## src/rtl/rom_refill_arbiter.sv

```systemverilog
`default_nettype none
// ============================================================================
// Module   : rom_refill_arbiter
// Brief    : Round-robin arbiter sharing one combinational ROM between the
//            I-cache and D-cache refill ports; critical-word-first wrapped
//            line bursts returned on registered valid/data/last streams.
// Revision : 1.0 - initial release
// ============================================================================
module rom_refill_arbiter #(
    parameter int LINE_WORDS  = 4,
    parameter int WAIT_CYCLES = 1
) (
    input  logic        clk,
    input  logic        rst,
    input  logic        ic_req,
    input  logic [15:0] ic_addr,
    output logic        ic_ack,
    output logic        ic_rvalid,
    output logic [31:0] ic_rdata,
    output logic        ic_last,
    input  logic        dc_req,
    input  logic [15:0] dc_addr,
    output logic        dc_ack,
    output logic        dc_rvalid,
    output logic [31:0] dc_rdata,
    output logic        dc_last,
    output logic [15:0] rom_addr,
    input  logic [31:0] rom_data,
    output logic        busy
);

    localparam int c_idx_w  = $clog2(LINE_WORDS);
    localparam int c_wait_w = (WAIT_CYCLES > 1) ? $clog2(WAIT_CYCLES) : 1;

    localparam logic [15:0]         c_line_mask = 16'(LINE_WORDS * 4 - 1);
    localparam logic [c_idx_w-1:0]  c_n_last    = c_idx_w'(LINE_WORDS - 1);
    localparam logic [c_wait_w-1:0] c_wait_last = c_wait_w'(WAIT_CYCLES - 1);

    localparam logic [0:0] c_st_idle   = 1'b0;
    localparam logic [0:0] c_st_access = 1'b1;

    logic [0:0]          r_state;
    logic [0:0]          w_state_nxt;
    logic                r_prio_dc;
    logic                r_gnt_dc;
    logic [15:0]         r_base;
    logic [c_idx_w-1:0]  r_idx;
    logic [c_idx_w-1:0]  r_n;
    logic [c_wait_w-1:0] r_wait;

    logic                r_ic_ack;
    logic                r_ic_rvalid;
    logic [31:0]         r_ic_rdata;
    logic                r_ic_last;
    logic                r_dc_ack;
    logic                r_dc_rvalid;
    logic [31:0]         r_dc_rdata;
    logic                r_dc_last;

    logic                w_grant_ic;
    logic                w_grant_dc;
    logic                w_sample;
    logic                w_final;
    logic [15:0]         w_req_addr;
    logic [c_idx_w-1:0]  w_word_idx;

    always_ff @(posedge clk) begin
        if (rst) begin
            r_state <= c_st_idle;
        end else begin
            r_state <= w_state_nxt;
        end
    end

    always_comb begin
        w_state_nxt = r_state;
        w_grant_ic  = 1'b0;
        w_grant_dc  = 1'b0;
        w_sample    = 1'b0;
        w_final     = 1'b0;
        case (r_state)
            c_st_idle: begin
                // Contention is resolved by the priority pointer; a lone requester always wins.
                if (ic_req && dc_req) begin
                    w_grant_dc = r_prio_dc;
                    w_grant_ic = !r_prio_dc;
                end else begin
                    w_grant_ic = ic_req;
                    w_grant_dc = dc_req;
                end
                if (ic_req || dc_req) begin
                    w_state_nxt = c_st_access;
                end
            end
            c_st_access: begin
                w_sample = (r_wait == c_wait_last);
                w_final  = w_sample && (r_n == c_n_last);
                if (w_final) begin
                    w_state_nxt = c_st_idle;
                end
            end
            default: begin
                w_state_nxt = c_st_idle;
            end
        endcase
    end

    assign w_req_addr = w_grant_dc ? dc_addr : ic_addr;
    // Index arithmetic is c_idx_w bits wide, so the burst wraps inside the line.
    assign w_word_idx = r_idx + r_n;

    always_ff @(posedge clk) begin
        if (rst) begin
            r_prio_dc   <= 1'b0;
            r_gnt_dc    <= 1'b0;
            r_base      <= 16'h0000;
            r_idx       <= '0;
            r_n         <= '0;
            r_wait      <= '0;
            r_ic_ack    <= 1'b0;
            r_ic_rvalid <= 1'b0;
            r_ic_rdata  <= 32'h0;
            r_ic_last   <= 1'b0;
            r_dc_ack    <= 1'b0;
            r_dc_rvalid <= 1'b0;
            r_dc_rdata  <= 32'h0;
            r_dc_last   <= 1'b0;
        end else begin
            r_ic_ack    <= w_grant_ic;
            r_dc_ack    <= w_grant_dc;
            r_ic_rvalid <= w_sample && !r_gnt_dc;
            r_dc_rvalid <= w_sample && r_gnt_dc;
            r_ic_last   <= w_final && !r_gnt_dc;
            r_dc_last   <= w_final && r_gnt_dc;
            if (w_sample && !r_gnt_dc) begin
                r_ic_rdata <= rom_data;
            end
            if (w_sample && r_gnt_dc) begin
                r_dc_rdata <= rom_data;
            end
            if (w_grant_ic || w_grant_dc) begin
                r_gnt_dc  <= w_grant_dc;
                r_prio_dc <= w_grant_ic;
                r_base    <= w_req_addr & ~c_line_mask;
                r_idx     <= w_req_addr[c_idx_w+1:2];
                r_n       <= '0;
                r_wait    <= '0;
            end else if (r_state == c_st_access) begin
                if (w_sample) begin
                    r_wait <= '0;
                    r_n    <= r_n + 1'b1;
                end else begin
                    r_wait <= r_wait + 1'b1;
                end
            end
        end
    end

    assign rom_addr  = (r_state == c_st_access) ?
                       (r_base | {{(14 - c_idx_w){1'b0}}, w_word_idx, 2'b00}) : 16'h0000;
    assign busy      = (r_state == c_st_access);
    assign ic_ack    = r_ic_ack;
    assign ic_rvalid = r_ic_rvalid;
    assign ic_rdata  = r_ic_rdata;
    assign ic_last   = r_ic_last;
    assign dc_ack    = r_dc_ack;
    assign dc_rvalid = r_dc_rvalid;
    assign dc_rdata  = r_dc_rdata;
    assign dc_last   = r_dc_last;

endmodule
`default_nettype wire

```

## config.mk

```make
export PLATFORM = asap7
export DESIGN_NAME = rom_refill_arbiter
export DESIGN_NICKNAME = d
export VERILOG_FILES = /design/src/rtl/rom_refill_arbiter.sv
export SDC_FILE = /design/constraint.sdc
export NUM_CORES = 1
export LEC_CHECK = 0
export BUFFER_PORTS_ARGS = -buffer_cell BUFx2_ASAP7_75t_R
export CAP_MARGIN = 25
export CORE_MARGIN = 1
export CORE_UTILIZATION = 55
export CORNER = TC
export CTS_CLUSTER_SIZE = 12
export DETAILED_ROUTE_END_ITERATION = 8
export PLACE_DENSITY = 0.87
export SYNTH_ARGS = -nofsm -noshare
export SYNTH_HDL_FRONTEND = slang
export SYNTH_SLANG_ARGS = --single-unit
```

## constraint.sdc

```tcl
# times in ps, capacitances in fF
create_clock -name clk -period 305 [get_ports clk]
set_input_delay 15.25 -clock clk [delete_from_list [all_inputs] [get_ports clk]]
set_output_delay 15.25 -clock clk [all_outputs]
set_load 1 [all_outputs]
```

==> flow_metrics.env, run 1 <==
export IMPL_avgSynthCellArea_um2=0.1285
export IMPL_netlist_area_um2=55.51
export IMPL_cts_setup_buffers=0
export IMPL_synth_comb_area_leader="compound AO/OA/AOI/OAI gates"
export IMPL_die_h_um=12.05
export IMPL_antenna_cells=0
export IMPL_ys_seq_area_frac=0.4728
export IMPL_cts_resized=0
export IMPL_cts_sinks=90
export IMPL_m3_length_um=648
export IMPL_yosys_warnings=1
export IMPL_hpwl_um=800.5
export IMPL_m2Wirelength_um=415
export IMPL_clock_fmax_ghz=3.497
export IMPL_max_stage_delay_ps=69
export IMPL_grt_max_degree=64
export IMPL_p_per_area_nw_per_um2=9726
export IMPL_fin_crit_sh=0.9376
export IMPL_port_buffers=148
export IMPL_fill_cells=414
export IMPL_drtIter0Drc=186
export IMPL_worst_path_buf_inv=3
export IMPL_drt_wl_total_mm=1.261
export IMPL_synth_cell_types=26
export IMPL_worstSkewPairLatency_ps=67
export IMPL_fp_dieArea_um2=145.1
export IMPL_cts_htree_levels=3
export IMPL_start_util=0.5716
export IMPL_core_region_area_um2=97.10
export IMPL_dr_total_vias=4685
export IMPL_synthSimpleGateAreaFrac=0.1807
export IMPL_start_kind="flop"
export IMPL_final_nets=731
export IMPL_cts_path_max_buffers=2
export IMPL_cts_tree="built"
export IMPL_finalWorstSetupSlack_ps=19.05
export IMPL_arrival_ps=271
export IMPL_p_leak_nw=65.93
export IMPL_drtAntennaViolNets=0
export IMPL_grt_use_total=0.1063
export IMPL_dr_wl_m4_um=120
export IMPL_critical_path_class="reg -> out"
export IMPL_grt_ovfl_total=0
export IMPL_cts_root_buf="BUFx2"
export IMPL_syn_inst=432
export IMPL_grt_pass1_wl_mm=2.063
export IMPL_synth_seq_cells=90
export IMPL_holdBufCountCts=96
export IMPL_final_setup_viol_count=0
export IMPL_synth_compound_area_share=0.2015
export IMPL_drive_gt1_frac=0.5314
export IMPL_fin_setup_tns_ps=0
export IMPL_areaGrowthSynthToFinish_pct=34.23
export IMPL_finalHoldViolCount=0
export IMPL_dr_pass1_iters=4
export IMPL_synth_xor_xnor_area_share=0.008668
export IMPL_cpLargestDelayFamily="buffers and inverters"
export IMPL_seqCellArea_um2=26.24
export IMPL_cp_required_ps=290
export IMPL_crit_fanout=32
export IMPL_status="complete, no violations"
export IMPL_crit_path_end_kind="output pin"
export IMPL_path_clk_slew_ps=45
export IMPL_place_gp_congestion=0.5454
export IMPL_synth_fa_ha_area_frac=0
export IMPL_multi_input_area_um2=21.70
export IMPL_maxCapViolCount=0
export IMPL_slew_headroom=0.5819
export IMPL_fin_skew_ps=7.123
export IMPL_vdd_ir_drop_max_v=0.004067
export IMPL_die_w_um=12.05
export IMPL_vias_per_cell=6.331
export IMPL_cts_made_buffers=9
export IMPL_drc=0
export IMPL_hold_path_class="in -> reg"
export IMPL_rsz0062_at_grt="false"
export IMPL_cp_slowest_cell="DFFHQNx1"
export IMPL_path_cells="BUFx6f, INVx1, AND3x1, BUFx2"
export IMPL_num_rows=36
export IMPL_post_drt_wl_per_cell_um=1.704
export IMPL_worst_pin_slew_ps=133.8
export IMPL_grt_pass1_vias=4577
export IMPL_place_worst_setup_slack_ps=61.72
export IMPL_finalMaxSlewViolations=0
export IMPL_fin_crit_ps=286.0
export IMPL_io_pins=155
## routing by layer
metal	global-route usage	part of all wire	up-vias
M1	-	-	1860
M2	0.2123	0.33	2384
M3	0.2216	0.51	340
M4	0.03530	0.095	101
M5	0.04910	0.061	0
M6	0	0	0
M7	0	0	-
## area by class of cell
| class | count | area share |
|---|---|---|
| clock buffer | 14 | 0.01663 |
| multi-input combinational | 212 | 0.2912 |
| inverter | 91 | 0.05342 |
| sequential | 90 | 0.3523 |
| clock inverter | 2 | 0.002740 |
| tap | 72 | 0.02818 |
| tie | 2 | 0.001174 |
| timing repair buffer | 257 | 0.2544 |
## cells by family after synthesis
kind of cell / Yosys count
buffers and inverters: 129
and+or+nand+nor: 110
AOI/OAI and AO/OA: 99
DFF: 90
xor gates and xnor gates: 3
other: 1
## worst min-delay path, stage by stage
cell and delay, ps:
BUFx2 15, BUFx2 17, AO21x1 19, AO32x2 28
## where the power goes
part	leakage (nW)	internal, W	switching, W	total (W)
combinational	44.3	0.0000847	0.0000663	0.000151
sequential	20.1	0.000376	0.0000163	0.000392
clock	1.55	0.0000635	0.000118	0.000182
## placed cells by master, fill, tap and decap left out, drive strengths merged, types with 3 or more instances in the layout
master	n
BUF	271
INV	93
DFFHQN	90
OA211	66
NAND2	65
NOR2	17
AO21	16
AND4	14
AO32	14
OR3	5
AND2	3
## per-stage QoR
stage / power [W] / hold WS, ps / std cells / utilization / instance area, um^2
floorplan: 0.0004966 / 33.21 / 433 / - / 55.55
global placement: 0.0005315 / 45.26 / 622 / 0.6758 / 65.62
detailed placement: 0.0005336 / 45.11 / 622 / 0.6758 / 65.62
CTS: 0.0007225 / 0.1930 / 734 / 0.7628 / 74.07
global route: 0.0007446 / 0.3190 / 740 / 0.7673 / 74.50
finish: 0.0007246 / 6.130 / 740 / 0.7673 / 74.50
## registers in the layout (all words and copies together), names as in the netlist
register   cells
dc_ack         1
r_n            2
r_idx          2
ic_ack         1
busy           1
r_base        12
ic_rdata      32
ic_last        1
dc_rvalid      1
r_wait         1
r_prio_dc      1
dc_rdata      32
ic_rvalid      1
dc_last        1
r_gnt_dc       1
## path summary, 6_finish.rpt
| path | from | end | slack (ps) | cells after the start |
|---|---|---|---|---|
| max | busy$_SDFF_PP0_ | rom_addr[3] | 19 | 4 |
| min | ic_addr[9] | r_base[9]$_SDFFE_PP0P_ | 6 | 4 |
| max reg2reg | busy$_SDFF_PP0_ | r_base[12]$_SDFFE_PP0P_ | 22 | 5 |
| min reg2reg | r_wait$_SDFFE_PP0P_ | r_wait$_SDFFE_PP0P_ | 60 | 2 |
## cells in the mapped netlist
cell type | n | area (um^2)
INVx1 | 91 | 3.980
DFFHQNx1 | 90 | 26.24
OA211x2 | 66 | 7.698
NAND2x1 | 65 | 5.686
BUFx2 | 19 | 1.385
NOR2x1 | 17 | 1.487
AO21x1 | 15 | 1.312
AND4x1 | 14 | 1.429
BUFx3 | 10 | 0.8748
AO32x1 | 8 | 0.9331
BUFx6f | 8 | 1.166
AO32x2 | 6 | 0.7873
OR3x1 | 5 | 0.4374
AND2x2 | 3 | 0.2624
OAI21x1 | 2 | 0.2333
OR2x2 | 2 | 0.1750
XOR2x2 | 2 | 0.3208
AND3x1 | 1 | 0.08748
AND3x4 | 1 | 0.2041
AO21x2 | 1 | 0.1021
AOI21x1 | 1 | 0.1166
BUFx4f | 1 | 0.1166
NAND3x1 | 1 | 0.1604
OR4x1 | 1 | 0.1021
TIELOx1 | 1 | 0.04374
XNOR2x2 | 1 | 0.1604
No activity file was read; power rests on OpenSTA's default activity.
==> run 2, diff against run 1 <==
Clock period 305 ps to 360 ps, I/O delays scaled along.
==> flow_metrics.env, run 2 (synthesis results as in run 1) <==
export IMPL_status="complete, no violations"
export IMPL_start_util=0.5716
export IMPL_drive_gt1_frac=0.5221
export IMPL_vdd_ir_drop_max_v=0.003699
export IMPL_post_drt_wl_per_cell_um=1.684
export IMPL_grt_max_degree=66
export IMPL_cts_made_buffers=9
export IMPL_power_w=0.0006363
export IMPL_fin_crit_ps=305.0
export IMPL_clock_fmax_ghz=3.279
export IMPL_hold_slack_ps=4.536
export IMPL_slew_headroom=0.5161
export IMPL_grt_ovfl_total=0
export IMPL_grt_pass1_vias=4462
export IMPL_cp_required_ps=342
export IMPL_path_clk_slew_ps=41
export IMPL_dr_pass1_iters=2
export IMPL_hpwl_um=802.3
export IMPL_cp_depth=4
export IMPL_cts_tree="built"
export IMPL_drtIter0Drc=131
export IMPL_cp_slowest_cell="DFFHQNx1"
export IMPL_cpLargestDelayFamily="buffers and inverters"
export IMPL_cts_root_buf="BUFx2"
export IMPL_r2r_end="r_idx[1]$_SDFFE_PP0P_"
export IMPL_core_region_area_um2=97.10
export IMPL_endpoint="rom_addr[2]"
export IMPL_die_h_um=12.05
export IMPL_worstSkewPairLatency_ps=68
export IMPL_final_nets=718
export IMPL_areaGrowthSynthToFinish_pct=33.02
export IMPL_drtAntennaViolNets=0
export IMPL_final_setup_viol_count=0
export IMPL_reg2regPathDepth=5
export IMPL_crit_fanout=32
export IMPL_rsz0062_at_grt="false"
export IMPL_io_pins=155
export IMPL_layout_common_cells="BUFx2, INVx1, DFFHQNx1"
export IMPL_arrival_ps=287
export IMPL_max_stage_delay_ps=66
export IMPL_cts_setup_buffers=0
export IMPL_crit_path_end_kind="output pin"
export IMPL_reg2reg_from="busy$_SDFF_PP0_"
export IMPL_rrSetupSlack_ps=66
export IMPL_start_kind="flop"
export IMPL_maxCapViolCount=0
export IMPL_drt_wl_total_mm=1.224
export IMPL_cts_resized=0
export IMPL_hold_path_class="in -> reg"
export IMPL_vias_per_cell=6.272
export IMPL_p_leak_nw=65.55
export IMPL_worst_path_buf_inv=3
export IMPL_die_w_um=12.05
export IMPL_cp_startpoint="busy$_SDFF_PP0_"
export IMPL_finalMaxSlewViolations=0
export IMPL_critical_path_class="reg -> out"
export IMPL_place_gp_congestion=0.5295
export IMPL_fin_setup_tns_ps=0
export IMPL_grt_use_total=0.1030
export IMPL_cts_htree_levels=3
export IMPL_num_rows=36
export IMPL_fp_dieArea_um2=145.1
export IMPL_p_per_area_nw_per_um2=8619
export IMPL_grt_pass1_wl_mm=2.000
export IMPL_antenna_cells=0
export IMPL_fin_crit_sh=0.8472
export IMPL_port_buffers=148
export IMPL_cts_sinks=90
export IMPL_fin_skew_ps=7.000
export IMPL_path_cells="BUFx3, INVx1, AND2x2, BUFx2"
export IMPL_worst_pin_slew_ps=154.8
export IMPL_cts_path_max_buffers=2
export IMPL_finalHoldViolCount=0
export IMPL_dr_total_vias=4560
export IMPL_final_common_cell="BUFx2"
export IMPL_drc=0
-- run 2: changes by cell type in the layout (fill, tap and decap cells not counted), sizes merged --
cell  before  now
BUF      271  258
-- run 2: worst min path at each step --
| stage | start | endpoint | slack, ps | cells after the start |
|---|---|---|---|---|
| global route | dc_addr[8] | r_base[8]$_SDFFE_PP0P_ | 0.5 | 4 |
| detailed placement | rst | dc_rvalid$_SDFF_PP0_ | 48 | 2 |
| CTS | dc_addr[5] | r_base[5]$_SDFFE_PP0P_ | 0.5 | 4 |
| floorplan | rst | dc_rvalid$_SDFF_PP0_ | 36 | 2 |
| global placement | rst | dc_rvalid$_SDFF_PP0_ | 47 | 2 |
| finish | dc_addr[8] | r_base[8]$_SDFFE_PP0P_ | 5 | 4 |
-- run 2: power by group --
| group | internal [W] | leakage (nW) | switching (W) |
|---|---|---|---|
| sequential | 0.000318 | 20.1 | 0.0000137 |
| combinational | 0.0000694 | 43.2 | 0.0000549 |
| clock | 0.0000815 | 2.20 | 0.0000985 |
-- run 2: cell type report --
| class | count | area, um^2 |
|---|---|---|
| clock buffers | 14 | 1.648 |
| clock inverters | 2 | 0.1458 |
| fillers | 449 | 23.27 |
| inverters | 91 | 3.980 |
| multi-input cells | 212 | 21.70 |
| flip-flops and latches | 90 | 26.24 |
| well taps | 72 | 2.100 |
| tie cells | 2 | 0.08748 |
| repair buffers | 244 | 17.93 |
-- run 2: repair_timing --
item,CTS,global route
endpoints found under the setup margin,0,0
hold buffers,90,0
hold endpoints to repair,87,0
-- run 2: metal layers --
metal / vias up / global-route usage / wire [um]
M1: 1834 / - / -
M4: 95 / 0.03503 / 115
M3: 296 / 0.2077 / 600
M5: 0 / 0.04742 / 75
M7: - / 0 / 0
M6: 0 / 0 / 0
M2: 2335 / 0.2132 / 432
-- run 2: through the flow --
step           instances    util  setup slack, ps  instance area [um^2]
4_1_cts              727  0.7604            56.70                 73.83
5_1_grt              727  0.7604            42.63                 73.83
6_report             727  0.7604            55.01                 73.83
3_5_place_dp         621  0.6743            89.45                 65.48
3_3_place_gp         621  0.6743            92.49                 65.48
2_1_floorplan        433       -            146.7                 55.55
-- run 2: worst min-delay path, delay by kind of cell --
family / cells / cell delay, ps
buffers and inverters: 1 / 16
AOI/OAI and AO/OA: 2 / 42
and+or+nand+nor: 1 / 16
==> run 3, diff against run 2 <==
Settings changed: ABC_AREA from default to 1, CORE_UTILIZATION 55 to 47, PLACE_DENSITY 0.87 to 0.78.
Clock period 360 ps to 240 ps, I/O delays scaled along.
==> flow_metrics.env, run 3 <==
export IMPL_vias_per_cell=5.862
export IMPL_path_common_cell="BUFx6f"
export IMPL_status="complete, no violations"
export IMPL_finalHoldViolCount=0
export IMPL_use_m3=0.1969
export IMPL_start_kind="flop"
export IMPL_hp_start="rst"
export IMPL_synth_seq_cells=90
export IMPL_rsz0062_at_grt="true"
export IMPL_synth_area_leaders="DFFHQNx1, OAI21x1, AOI21x1"
export IMPL_yosys_most_used_dff="DFFHQNx1"
export IMPL_path_cells="BUFx6f, BUFx6f, NOR2x1, BUFx2"
export IMPL_cp_slowest_cell="DFFHQNx1"
export IMPL_clock_fmax_ghz=4.223
export IMPL_post_drt_wl_per_cell_um=1.671
export IMPL_design_area_um2=86.01
export IMPL_crit_path_end_kind="output pin"
export IMPL_ys_seq_area_frac=0.4385
export IMPL_grt_busiest_layer="M3"
export IMPL_yosysTopAreaCellShare=0.4385
export IMPL_grt_max_degree=34
export IMPL_place_gp_congestion=0.5361
export IMPL_placedInstanceArea_um2=71.06
export IMPL_r2r_end="ic_rdata[23]$_SDFFE_PP0P_"
export IMPL_grt_pass1_wl_mm=2.210
export IMPL_grt_pass1_vias=4843
export IMPL_maxCapViolCount=0
export IMPL_path_clk_slew_ps=29
export IMPL_max_stage_delay_ps=67
export IMPL_cts_made_buffers=9
export IMPL_cts_root_buf="BUFx4"
export IMPL_holdPathEnd="busy$_SDFF_PP0_"
export IMPL_cts_path_max_buffers=2
export IMPL_vdd_ir_drop_max_v=0.009834
export IMPL_num_rows=41
export IMPL_netlist_area_um2=59.85
export IMPL_fin_skew_ps=4.570
export IMPL_areaGrowthSynthToFinish_pct=43.70
export IMPL_holdPathStages=4
export IMPL_yosys_warnings=1
export IMPL_synth_cell_types=25
export IMPL_fin_setup_tns_ps=0
export IMPL_die_w_um=13.28
export IMPL_fill_cells=586
export IMPL_yosysMostFrequentCell="OAI21x1"
export IMPL_finalMaxSlewViolations=0
export IMPL_cts_htree_levels=3
export IMPL_worst_pin_slew_ps=98.98
export IMPL_drc=0
export IMPL_reg2regPathDepth=6
export IMPL_use_m2=0.1956
export IMPL_reg2reg_from="busy$_SDFF_PP0_"
export IMPL_final_nets=814
export IMPL_cts_tree="built"
export IMPL_port_buffers=148
export IMPL_arrival_ps=225
export IMPL_critical_path_class="reg -> out"
export IMPL_drtIter0Drc=46
export IMPL_p_per_area_nw_per_um2=12570
export IMPL_crit_fanout=8
export IMPL_grt_use_total=0.09504
export IMPL_final_common_cell="BUFx2"
export IMPL_layout_common_cells="BUFx2, OAI21x1, DFFHQNx1"
export IMPL_syn_inst=438
export IMPL_worstSkewPairLatency_ps=65
export IMPL_cts_sinks=90
export IMPL_p_leak_nw=75.48
export IMPL_synth_top_area_cell="DFFHQNx1"
export IMPL_drive_gt1_frac=0.4980
export IMPL_core_region_area_um2=124.3
export IMPL_io_pins=155
export IMPL_drt_wl_total_mm=1.392
export IMPL_antenna_cells=0
export IMPL_final_setup_viol_count=0
export IMPL_avgSynthCellArea_um2=0.1366
export IMPL_dr_total_vias=4883
export IMPL_cp_required_ps=228
export IMPL_final_instance_count_excl_fill=833
export IMPL_drtAntennaViolNets=0
export IMPL_place_detailed_instances=651
export IMPL_hold_path_class="in -> reg"
export IMPL_dr_pass1_iters=3
export IMPL_fp_dieArea_um2=176.5
export IMPL_grt_ovfl_total=0
export IMPL_grtUsagem4=0.04341
export IMPL_rrSetupSlack_ps=3
export IMPL_synth_common_cells="OAI21x1, DFFHQNx1, INVx1"
export IMPL_async_flop_share=0
export IMPL_slew_headroom=0.6907
export IMPL_hpwl_um=899.5
export IMPL_fin_crit_ps=236.8
export IMPL_start_util=0.4814
export IMPL_fin_crit_sh=0.9867
export IMPL_die_h_um=13.28
run 3: per-stage QoR:
stage	util	setup slack [ps]	power (W)	hold slack, ps
2_1_floorplan	-	29.62	0.0006456	16.44
4_1_cts	0.6728	-0.6260	0.001069	-31.91
6_report	0.6917	3.182	0.001081	2.219
3_3_place_gp	0.5715	10.56	0.0007005	34.65
5_1_grt	0.6917	-3.489	0.001110	0.2158
3_5_place_dp	0.5715	7.795	0.0007038	35.25
run 3: timing repair:
action / 4_1_cts / 5_1_grt
hold buffers: 136 / 15
endpoints found under the hold margin: 85 / 12
endpoints found under the setup margin: 10 / 14
gates resized for setup: 1 / 6
pin swaps: 0 / 2
setup buffers: 3 / 11
gates cloned: 0 / 1
run 3: layout make-up:
class,count,area (um^2),share of cell area
Clock inverter,2,0.2187,0.002543
Tap cell,82,2.391,0.02780
Multi-Input combinational cell,233,26.21,0.3048
Sequential cell,90,26.24,0.3051
Tie cell,2,0.08748,0.001017
Timing Repair Buffer,327,24.96,0.2902
Clock buffer,14,2.172,0.02526
Inverter,83,3.718,0.04323
run 3: worst max path at each step:
stage / start / to / depth (start not counted)
detailed placement: busy$_SDFF_PP0_ / r_base[10]$_SDFFE_PP0P_ / 5
CTS: r_idx[0]$_SDFFE_PP0P_ / rom_addr[3] / 5
finish: busy$_SDFF_PP0_ / rom_addr[7] / 4
global route: busy$_SDFF_PP0_ / ic_rdata[23]$_SDFFE_PP0P_ / 6
floorplan: busy$_SDFF_PP0_ / r_base[10]$_SDFFE_PP0P_ / 6
global placement: busy$_SDFF_PP0_ / r_base[9]$_SDFFE_PP0P_ / 5
run 3: layer usage:
metal	vias up	wire length, um
M1	1998	-
M2	2533	495
M3	279	696
M4	73	146
M5	0	54
M6	0	0
M7	-	0
run 3: cells by family after synthesis:
group	after synthesis	synth area share
AOI/OAI and AO/OA	174	0.3401
buffers and inverters	114	0.1228
and+or+nand+nor	57	0.09257
DFF	90	0.4385
xor gates and xnor gates	2	0.005359
other	1	0.0007308
run 3: worst max-delay path, delay by kind of cell (launching register included):
kind	cells	cell delay, ps
buffers and inverters	3	74
flip-flops	1	67
AND/OR/NAND/NOR	1	14
run 3: where the power goes:
group          internal, W  total (W)  switching (W)
logic             0.000117   0.000238       0.000121
registers         0.000480   0.000501      0.0000215
clock network     0.000184   0.000342       0.000158
total             0.000781    0.00108       0.000300
